$ cat config.mk
export PLATFORM = ihp-sg13g2
export DESIGN_NAME = serial_frame_receiver
export DESIGN_NICKNAME = d
export VERILOG_FILES = /design/src/rtl/serial_frame_receiver.sv
export SDC_FILE = /design/constraint.sdc
export NUM_CORES = 1
export LEC_CHECK = 0
export ABC_AREA = 1
export ABC_CLOCK_PERIOD_IN_PS = 1000
export BUFFER_PORTS_ARGS = -buffer_cell sg13g2_buf_4
export CAP_MARGIN = 30
export CORE_AREA = 24 24 91 94
export CTS_CLUSTER_DIAMETER = 80
export DETAILED_ROUTE_END_ITERATION = 10
export DIE_AREA = 0 0 115 118
export PLACE_DENSITY_LB_ADDON = 0.12
export SLEW_MARGIN = 5
export SYNTH_ARGS = -nofsm -noshare
export SYNTH_HDL_FRONTEND = slang
export SYNTH_SLANG_ARGS = --single-unit
$ cat constraint.sdc
create_clock -name clk -period 1 [get_ports clk]
set_input_delay 0.05 -clock clk [delete_from_list [all_inputs] [get_ports clk]]
set_output_delay 0.05 -clock clk [all_outputs]
set_load 0.05 [all_outputs]
$ cat src/rtl/serial_frame_receiver.sv
// serial_frame_receiver: deserialises start(1)/WIDTH data LSB-first/stop(0) frames into parallel words.
// Define SERIAL_FRAME_PARITY_EN to expect an even-parity bit between the data bits and the stop bit.
module serial_frame_receiver #(
  parameter int WIDTH = 4,
  parameter int CNT_W = 8
) (
  input  logic             clk,
  input  logic             rst_n,
  input  logic             bit_en,
  input  logic             a,
  output logic [WIDTH-1:0] data_out,
  output logic             data_valid,
  output logic             frame_err,
  output logic             busy,
  output logic [CNT_W-1:0] frame_cnt
);
  localparam int BW = $clog2(WIDTH);
`ifdef SERIAL_FRAME_PARITY_EN
  typedef enum logic [1:0] {IDLE, DATA, STOP, PARITY} state_t;
  logic par, par_n;
`else
  typedef enum logic [1:0] {IDLE, DATA, STOP} state_t;
`endif
  state_t state, state_n;
  logic [WIDTH-1:0] sh, sh_n, dout_n;
  logic [BW-1:0] bc, bc_n;
  logic [CNT_W-1:0] fc_n;
  logic dv_n, fe_n, good;
  always_comb begin
    state_n = state;
    sh_n = sh;
    bc_n = bc;
    dout_n = data_out;
    fc_n = frame_cnt;
    dv_n = 1'b0;
    fe_n = 1'b0;
`ifdef SERIAL_FRAME_PARITY_EN
    par_n = par;
    good = ~a & ~(^{sh, par});
`else
    good = ~a;
`endif
    if (bit_en) begin
      case (state)
        IDLE: begin
          state_n = a ? DATA : IDLE;
          bc_n = '0;
        end
        DATA: begin
          sh_n = {a, sh[WIDTH-1:1]};
          bc_n = bc + 1'b1;
`ifdef SERIAL_FRAME_PARITY_EN
          state_n = (bc == BW'(WIDTH - 1)) ? PARITY : DATA;
`else
          state_n = (bc == BW'(WIDTH - 1)) ? STOP : DATA;
`endif
        end
`ifdef SERIAL_FRAME_PARITY_EN
        PARITY: begin
          par_n = a;
          state_n = STOP;
        end
`endif
        STOP: begin
          state_n = IDLE;
          dout_n = good ? sh : data_out;
          dv_n = good;
          fe_n = ~good;
          fc_n = (good && !(&frame_cnt)) ? frame_cnt + 1'b1 : frame_cnt;
        end
        default: state_n = IDLE;
      endcase
    end
  end
  always_ff @(posedge clk) begin
    if (!rst_n) begin
      state <= IDLE;
      sh <= '0;
      bc <= '0;
      data_out <= '0;
      data_valid <= 1'b0;
      frame_err <= 1'b0;
      busy <= 1'b0;
      frame_cnt <= '0;
`ifdef SERIAL_FRAME_PARITY_EN
      par <= 1'b0;
`endif
    end else begin
      state <= state_n;
      sh <= sh_n;
      bc <= bc_n;
      data_out <= dout_n;
      data_valid <= dv_n;
      frame_err <= fe_n;
      busy <= state_n != IDLE;
      frame_cnt <= fc_n;
`ifdef SERIAL_FRAME_PARITY_EN
      par <= par_n;
`endif
    end
  end
endmodule

Word-level counts from Yosys, hierarchy flattened
Cells that the tools add are included.
{ "totals": {"register_bits": 23, "output_inout_bits": 15, "word_cells": 30} }
{ "op_classes": {"add_sub_neg": 2, "eq_ne": 3, "muxes": 5, "bitwise": 1, "reduce_logical": 11} }
{ "op_table": {"columns": ["operator", "count"], "rows": [
  ["$reduce_and 3->1", 3],
  ["$add 8x1->8 const B", 1],
  ["$pmux 2 s2", 2],
  ["$reduce_and 8->1", 1],
  ["$eq 2x2->1 const B", 2],
  ["$mux 2", 2],
  ["$reduce_and 2->1", 2],
  ["$reduce_bool 2->1", 2],
  ["$add 2x1->2 const B", 1],
  ["$eq 2x1->1 const B", 1],
  ["$logic_not 2->1", 1],
  ["$logic_and 1x1->1", 1],
  ["$logic_not 1->1", 1],
  ["$mux 1", 1],
  ["$not 1->1", 1]
]} }

Depth between registers and ports, before layout
Gate-level depths: netlist (run 1).
{ "logic_depth": {"ltp_word": 5, "mapped_depth": 7, "depth_no_buf": 7} }

Worst setup path after synthesis (run 1)
Ideal clock, no wire load.
{ "synth_timing": {"path_type": "reg2reg", "startpoint": "reg frame_cnt[0]", "endpoint": "reg frame_cnt[2]", "setup_ns": 0.126, "t_arrival_ns": 0.981, "required_time_ns": 0.874, "path_slack_ns": -0.107, "path_stages_with_launch": 7, "cell_sequence": "dfrbpq_1 nand2_2 nor3_2 nand4_1 nand2_2 nand2_1 a21oi_1"} }
{ "synth_between": {"elab_chain_len": 4, "elab_cells_between_ends": 5} }
{ "synth_lines": {"columns": ["item", "line_no", "text"], "rows": [
  ["start, declared", "15", "output logic [CNT_W-1:0] frame_cnt"],
  ["start signal, assigned", "96", "frame_cnt <= fc_n;"],
  ["parallel branches: the longest is 4 deep, another holds $add 8x1->8", null, null]
]} }
Several ways; the timed one is not identified.
A chain may end at the register's enable or synchronous reset.

Worst setup path after layout (run 1)
{ "layout_timing": {"startpoint": "reg frame_cnt[0]", "endpoint": "reg frame_cnt[6]"} }
The elaborated chain is that of the path after synthesis.

==> results of run 1 <==
## kinds of logic (layout without fill, tap and decap cells)
kind of cell / after synthesis / in the layout / synth area share (%)
buffers and inverters: 21 / 61 / 6.45
XOR/XNOR: 3 / 3 / 2.28
other: 1 / 23 / 0.380
AO/OA/AOI/OAI: 30 / 30 / 14.4
flip-flops: 23 / 23 / 58.9
AND/OR/NAND/NOR: 38 / 38 / 17.6
## Yosys cell counts (2+ instances only)
cell type | number | share of area, %
nor3_1 | 3 | 1.4
nand2_2 | 3 | 1.7
nand2_1 | 11 | 4.2
nor2_1 | 7 | 2.7
nand3_1 | 6 | 2.8
o21ai_1 | 10 | 4.7
nor3_2 | 2 | 1.7
xnor2_1 | 3 | 2.3
a22oi_1 | 2 | 1.1
buf_1 | 3 | 1.1
and2_1 | 2 | 0.95
dfrbpq_1 | 23 | 59
inv_1 | 17 | 4.8
a21oi_1 | 18 | 8.5
## sequential cells by signal, summed over array words and instances (netlist names)
signal      cells
frame_cnt       8
data_out        4
sh              4
bc              2
state           2
busy            1
data_valid      1
frame_err       1
## critical path: cells and delay by family (launching register included)
| kind | cells | cell delay, ps |
|---|---|---|
| AND/OR/NAND/NOR | 6 | 620 |
| flip-flops | 1 | 220 |
## timing repair
item | CTS | global route
setup buffers | 0 | 8
hold buffers | 0 | 1
resized for setup | 0 | 2
hold endpoints to repair | 0 | 1
setup endpoints to repair | 0 | 7
## power by group
part	switching [mW]	internal, mW
registers	0.00456	1.25
logic	0.0411	0.0191
clock network	0.197	0.126
total	0.243	1.40
## layout make-up
type / count / area share, %
multi-input combinational: 71 / 26.2
tie: 23 / 6.60
clock buffer: 7 / 2.37
inverter: 17 / 3.66
sequential: 23 / 45.0
timing repair buffer: 36 / 16.0
clock inverter: 1 / 0.215
## final timing paths
path | from | end | slack, ps | cells after the start
max | frame_cnt[0]$_SDFFE_PN0P_ | frame_cnt[6]$_SDFFE_PN0P_ | 60 | 6
min | rst_n | data_out[2]$_SDFFE_PN0P_ | 30 | 3
max reg2reg | frame_cnt[0]$_SDFFE_PN0P_ | frame_cnt[6]$_SDFFE_PN0P_ | 60 | 6
min reg2reg | sh[3]$_SDFFE_PN0P_ | data_out[3]$_SDFFE_PN0P_ | 310 | 2
## stage by stage
step / utilization [%] / TNS (ps) / power, mW / std cells / hold slack [ps]
after global placement: 55.5 / 0 / 1.34 / 161 / 223
after CTS: 57.0 / 0 / 1.65 / 169 / 6.52
final: 59.0 / 0 / 1.64 / 178 / 34.0
after detailed placement: 55.5 / 0 / 1.34 / 161 / 224
after floorplan: - / -4.33 / 1.32 / 138 / 137
after global routing: 59.0 / -74.2 / 1.69 / 178 / 16.5
## metal layers
layer	global-route usage, %	vias to the layer above
Metal5	0	-
Metal4	0	0
Metal2	8.59	375
Metal3	5.11	13
Metal1	-	498
==> flow_summary.yaml, run 1 <==
status:
  outcome: "finished, final reports clean"
placed_design:
  port-buffer-count: 18
  place.gp.congestion: 0.460
  pre_cts_ws_ps: 24.6
  dp_hpwl_um: 2390
  post_dp_cell_area_um2: 2380
synth:
  ys.flop_type: "dfrbpq_1"
  postSynthRegisterBits: 23
  synth.avg_cell_area_um2: 16.5
  synth_cells: 116
  ys_types: 20
  ys_seq_area_share_pct: 58.9
  yosysWarningCount: 1
  synthesis.area_um2: 1910
job:
  drv_cap: 0
sta:
  drv_slew: 0
  finalHoldViolCount: 0
  slew_headroom_pct: 93.6
  drv_fanout: 0
  worst_pin_slew_ps: 159
  setup_ws_ps: 59.8
  post-route-period-util_pct: 94.0
  final-setup-viol-count: 0
  finalCriticalPeriod_ps: 940
  skew_ps: 6.31
  rsz0062_at_grt: "true"
  fmax_mhz: 1060
final_layout:
  n_antenna_cell: 0
  layout.nets: 181
  most-common-layout-cells: "tiehi (23), inv_1 (18), a21oi_1 (18), buf_4 (18)"
  regArea_um2: 1140
  drive_gt1_share_pct: 20.8
  layout_commonest_cell: "tiehi"
  syn_to_final_growth_pct: 32.3
  multi_input_area_um2: 662
  n_fill_cell: 236
  final_area_um2: 2530
global_routing:
  grt_pass1_vias: 873
  grt_use_total_pct: 3.34
  grt_pass1_wl_um: 5040
  grt_max_degree: 9
  grt_overflow_total: 0
  antenna_found_initial: 0
setup_path:
  crit_type: "reg -> reg"
  path_common_cell: "nand3_1"
  required_ps: 1090
  slowest_delay_ps: 220
  cpMaxStageDelayCell: "dfrbpq_2"
  cp-start-kind: "flip-flop"
  crit_path_cell_trace: "nand3_1 -> nor3_2 -> nand3_1 -> nand2b_1 -> nor2_1 -> nor2b_1"
  crit_path_end_kind: "flip-flop"
  worst-path-max-fanout: 5
  arrival_ps: 1040
drt:
  drc: 0
  post_drt_wl_per_cell_um: 17.6
  wirelength_um: 3130
  wl_metal4_um: 41
  ant_nets: 0
  metal3_length_um: 1290
  dr.pass1.iters: 4
  drtIter0Drc: 39
  dr.max_layer_used: "Metal4"
  wl_metal2_um: 1800
  vias_per_cell: 4.98
  vias: 886
cts:
  cts_tree: "built"
  clock_path_buffers: 2
  clock_latency_ps: 190
  root_buffer: "buf_2"
  numCtsBuffers: 5
  htreeDepth: 2
  clk_pin_slew_worst_paths_ps: 70
  cts_sinks: 23
pwr:
  power_density_nw_per_um2: 648
  vdd_drop_max_v: 0.00850
  leakagePower_nw: 121
floorplanning:
  core_um2: 4290
  dieArea_um2: 13600
  rows: 17
  tap_cells: 0
  start_util_pct: 44.6
  ios: 19
  die_w_um: 115
  die_h_um: 118
worst_hold_path:
  hp-class: "in -> reg"
No activity file was read; power rests on OpenSTA's default activity.
==> run 2, diff against run 1 <==
- BUFFER_PORTS_ARGS: -buffer_cell sg13g2_buf_4 -> not set
- CAP_MARGIN: 30 -> not set
- DONT_BUFFER_PORTS: not set -> 1
==> run 2 against run 1 <==
Total power down 0.13%. Count of clock-buffer cells in the layout unchanged. Fmax down 5.2%. Sequential power about the same. Flip-flop and latch count unchanged. Worst hold slack better by 36 ps. Global-route usage up 0.17 points. Critical path type unchanged. Largest cell class unchanged.
==> flow_summary.yaml, run 2 (synthesized netlist as in run 1, its figures left out) <==
setup_path:
  slowest_delay_ps: 220
  r2r_start: "frame_cnt[0]$_SDFFE_PN0P_"
  required_ps: 1080
  reg2reg_slack_ps: 8
  path_common_cell: "nand2_2"
  reg2reg_depth: 7
  r2r_end: "frame_cnt[3]$_SDFFE_PN0P_"
  arrival_ps: 1070
  crit_path_end_kind: "flip-flop"
  crit_type: "reg -> reg"
  cp_top_family: "simple AND/OR/NAND/NOR gates"
  cp-start-kind: "flip-flop"
  worst-path-max-fanout: 6
  crit_path_cell_trace: "nand2_2 -> nor3_2 -> nand4_1 -> nand2_2 -> buf_1 -> nand2_2 -> a21oi_2"
  startpoint: "frame_cnt[0]$_SDFFE_PN0P_"
  cpMaxStageDelayCell: "dfrbpq_2"
  crit_buf_inv: 1
floorplanning:
  start_util_pct: 44.6
  dieArea_um2: 13600
  rows: 17
  die_w_um: 115
  core_um2: 4290
  tap_cells: 0
  die_h_um: 118
  ios: 19
cts:
  root_buffer: "buf_2"
  clock_path_buffers: 2
  clk_pin_slew_worst_paths_ps: 70
  numCtsBuffers: 5
  cts_tree: "built"
  clock_latency_ps: 200
  htreeDepth: 2
  cts_sinks: 23
status:
  outcome: "finished, final reports clean"
drt:
  ant_nets: 0
  vias: 929
  wl_metal4_um: 65
  metal3_length_um: 1370
  post_drt_wl_per_cell_um: 18.5
  drtIter0Drc: 44
  dr.max_layer_used: "Metal4"
  dr.pass1.iters: 4
  vias_per_cell: 5.05
  drc: 0
  wl_metal2_um: 1970
  wirelength_um: 3410
final_layout:
  drive_gt1_share_pct: 14.7
  n_antenna_cell: 0
  regMostFlops: "frame_cnt"
  largestRegisters: "frame_cnt: 8 flops, data_out: 4 flops, sh: 4 flops"
  largest_reg_flops: 8
  layout_commonest_cell: "buf_1"
  syn_to_final_growth_pct: 30.6
  stdcell_count: 184
  most-common-layout-cells: "buf_1 (34), tiehi (23), inv_1 (18), a21oi_1 (17), dfrbpq_1 (16)"
  layout.nets: 187
global_routing:
  antenna_found_initial: 0
  grt_pass1_wl_um: 5190
  grt_use_total_pct: 3.51
  grt_overflow_total: 0
  grt_pass1_vias: 865
  grt_max_degree: 12
sta:
  drv_slew: 0
  rsz0062_at_grt: "true"
  finalHoldViolCount: 0
  fin_setup_tns_ps: 0
  drv_fanout: 0
  skew_ps: 6.33
  final-setup-viol-count: 0
  post-route-period-util_pct: 99.2
  worst_pin_slew_ps: 255
  finalCriticalPeriod_ps: 992
  fmax_mhz: 1010
  slew_headroom_pct: 89.8
placed_design:
  dp_cells: 154
  port-buffer-count: 0
  dp_hpwl_um: 2480
  place.gp.congestion: 0.464
pwr:
  power_density_nw_per_um2: 656
  vdd_drop_max_v: 0.00351
  leakagePower_nw: 120
job:
  drv_cap: 0
worst_hold_path:
  whs_endpoint: "state[0]$_SDFF_PN0_"
  hold_depth: 3
  worstHoldStart: "bit_en"
  hp-class: "in -> reg"
[run 2: changes by cell type in the layout (fill, tap and decap cells not counted), sizes merged]
cell,previous run,this run
buf,42,45
dlygate4sd3,1,4
[run 2: how the worst max path moves through the flow]
| stage | endpoint | cells after the start |
|---|---|---|
| global placement | frame_cnt[1]$_SDFFE_PN0P_ | 7 |
| finish | frame_cnt[3]$_SDFFE_PN0P_ | 7 |
| global route | frame_cnt[7]$_SDFFE_PN0P_ | 6 |
| CTS | frame_cnt[1]$_SDFFE_PN0P_ | 7 |
| floorplan | frame_cnt[4]$_SDFFE_PN0P_ | 6 |
| detailed placement | frame_cnt[6]$_SDFFE_PN0P_ | 6 |
[run 2: tightest hold or removal path, stage by stage]
cell,delay [ps]
inv_1,40
a22oi_1,110
nor2_1,40
[run 2: per-stage QoR]
stage / util [%] / instance area, µm² / setup WS, ps / hold slack [ps] / total power, mW
floorplan: - / 2080 / -4.33 / 137 / 1.32
global placement: 51.5 / 2210 / 41.2 / 145 / 1.33
detailed placement: 51.5 / 2210 / 7.35 / 148 / 1.33
CTS: 54.7 / 2350 / 7.53 / 57.3 / 1.65
global route: 58.2 / 2500 / -56.9 / 75.3 / 1.69
finish: 58.2 / 2500 / 8.34 / 69.9 / 1.64
[run 2: routing by layer]
| layer | GRT usage, % | vias up |
|---|---|---|
| Metal1 | - | 510 |
| Metal2 | 9.24 | 407 |
| Metal3 | 5.20 | 12 |
| Metal4 | 0 | 0 |
| Metal5 | 0 | - |
[run 2: repair_timing]
action                     in CTS  in global routing
hold endpoints to repair       12                  0
pin swaps                       1                  7
setup endpoints to repair       2                  7
setup buffers                   0                 17
resized for setup               2                  7
hold buffers                    4                  0
[run 2: cell type report]
type                    instances  area (µm²)
repair buffers                 42         357
tie cells                      23         167
clock buffers                   7        59.9
multi-input cells              71         675
inverters                      17        92.5
clock inverters                 1        5.44
flip-flops and latches         23        1140
fillers                       245        1790
[run 2: report_power, final]
part	switching (mW)	internal, mW
Clock	0.192	0.125
Combinational	0.0371	0.0208
Sequential	0.00910	1.25
Total	0.238	1.40
==> run 3, diff against run 2 <==
- REMOVE_ABC_BUFFERS: not set -> 1
==> run 3 against run 2 <==
Fmax up 0.82%. Critical path depth shrank 1. Core utilization shrank 1.1 points. Setup slack better by 8.1 ps. Clock power is 6.9% lower. Flip-flop and latch count is the same. Final cell count down 6.5%. Die area is the same.
==> flow_summary.yaml, run 3 (synthesized netlist as in run 1, its figures left out) <==
placed_design:
  place.gp.congestion: 0.465
  dp_hpwl_um: 2370
  port-buffer-count: 0
  dp_cells: 155
final_layout:
  drive_gt1_share_pct: 18.0
  layout.nets: 177
  largestRegisters: "frame_cnt: 8 flops, data_out: 4 flops, sh: 4 flops"
  n_fill_cell: 250
  layout_commonest_cell: "buf_1"
  n_antenna_cell: 0
  syn_to_final_growth_pct: 28.0
  stdcell_count: 172
  most-common-layout-cells: "buf_1 (24), tiehi (23), dfrbpq_1 (19), inv_1 (17), a21oi_1 (15)"
  regMostFlops: "frame_cnt"
  largest_reg_flops: 8
pwr:
  vdd_drop_max_v: 0.00550
  power_density_nw_per_um2: 659
  leakagePower_nw: 123
setup_path:
  crit_path_end_kind: "flip-flop"
  r2r_start: "state[1]$_SDFF_PN0_"
  reg2reg_slack_ps: 20
  crit_type: "reg -> reg"
  arrival_ps: 1070
  r2r_end: "frame_cnt[1]$_SDFFE_PN0P_"
  required_ps: 1090
  reg2reg_depth: 6
  worst-path-max-fanout: 6
  cp-start-kind: "flip-flop"
cts:
  htreeDepth: 2
  numCtsBuffers: 5
  clock_latency_ps: 200
  root_buffer: "buf_2"
  cts_tree: "built"
  cts_sinks: 23
  clk_pin_slew_worst_paths_ps: 70
  clock_path_buffers: 2
drt:
  vias_per_cell: 5.12
  wirelength_um: 3220
  post_drt_wl_per_cell_um: 18.7
  dr.pass1.iters: 4
  drtIter0Drc: 56
  drc: 0
  vias: 881
  ant_nets: 0
global_routing:
  grt_overflow_total: 0
  grt_pass1_vias: 898
  antenna_found_initial: 0
  grt_use_total_pct: 3.51
  grt_pass1_wl_um: 5100
  grt_max_degree: 13
floorplanning:
  die_w_um: 115
  tap_cells: 0
  start_util_pct: 44.6
  core_um2: 4290
  ios: 19
  die_h_um: 118
  rows: 17
  dieArea_um2: 13600
worst_hold_path:
  worstHoldStart: "bit_en"
  hold_depth: 3
  hp-class: "in -> reg"
  whs_endpoint: "state[0]$_SDFF_PN0_"
sta:
  post-route-period-util_pct: 98.4
  drv_slew: 0
  rsz0062_at_grt: "true"
  finalCriticalPeriod_ps: 984
  fin_setup_tns_ps: 0
  drv_fanout: 0
  skew_ps: 7.98
  worst_pin_slew_ps: 259
  slew_headroom_pct: 89.7
  final-setup-viol-count: 0
  finalHoldViolCount: 0
  hold_ws_ps: 75.2
  fmax_mhz: 1020
job:
  drv_cap: 0
status:
  outcome: "finished, final reports clean"
## run 3: cell count changes in the layout (fill, tap and decap cells not counted), sizes merged
cell,change
buf,-11
dlygate4sd3,-1
## run 3: worst max-delay path, cell delays in order, from the launching register on
cell and delay [ps]:
dfrbpq_2 210, nand2_2 60, nor3_2 180, buf_8 130, nand2_2 120, a21oi_1 120, nor2_2 50
## run 3: layout make-up
| class | instances | area [µm²] | area share, % |
|---|---|---|---|
| clock buffers | 5 | 45.4 | 1.85 |
| tie cells | 23 | 167 | 6.82 |
| inverters | 17 | 94.3 | 3.85 |
| flip-flops and latches | 23 | 1130 | 46.3 |
| repair buffers | 32 | 298 | 12.2 |
| multi-input cells | 71 | 704 | 28.8 |
| clock inverters | 1 | 5.44 | 0.222 |
## run 3: power by group
| part | total, mW | internal [mW] | switching [mW] |
|---|---|---|---|
| Sequential | 1.26 | 1.25 | 0.00954 |
| Combinational | 0.0560 | 0.0185 | 0.0375 |
| Clock | 0.296 | 0.103 | 0.193 |
| Total | 1.61 | 1.37 | 0.240 |
## run 3: what timing repair did
action                                 CTS  global route
pin swaps                                1             8
gates resized for setup                  2            18
hold buffers                             3             0
endpoints found under the hold margin   15             0
setup buffers                            0             6
gates cloned                             0             0
setup endpoints to repair                3            11
## run 3: worst max path at each step
stage               cells after the start                 startpoint  slack, ps                   endpoint
floorplan                               6  frame_cnt[0]$_SDFFE_PN0P_       -110  frame_cnt[2]$_SDFFE_PN0P_
global placement                        6  frame_cnt[0]$_SDFFE_PN0P_         20  frame_cnt[6]$_SDFFE_PN0P_
detailed placement                      6  frame_cnt[0]$_SDFFE_PN0P_       -0.3  frame_cnt[6]$_SDFFE_PN0P_
CTS                                     6  frame_cnt[0]$_SDFFE_PN0P_         10  frame_cnt[6]$_SDFFE_PN0P_
global route                            6        state[1]$_SDFF_PN0_        -60  frame_cnt[6]$_SDFFE_PN0P_
finish                                  6        state[1]$_SDFF_PN0_         20  frame_cnt[1]$_SDFFE_PN0P_
## run 3: layer usage
layer / part of all wire, % / wire, µm / track usage, % / vias to the layer above
Metal1: - / - / - / 490
Metal2: 58 / 1880 / 9.00 / 377
Metal3: 40 / 1290 / 5.39 / 14
Metal4: 1.5 / 49 / 0 / 0
Metal5: 0 / 0 / 0 / -
## run 3: metrics by stage
stage	util [%]	power (mW)	setup slack (ps)	instance area (µm²)
2_1_floorplan	-	1.31	-108	2040
3_3_place_gp	51.2	1.32	24.5	2200
3_5_place_dp	51.2	1.33	-0.261	2200
4_1_cts	53.8	1.62	13.0	2310
5_1_grt	57.1	1.67	-57.1	2450
6_report	57.1	1.61	16.4	2450
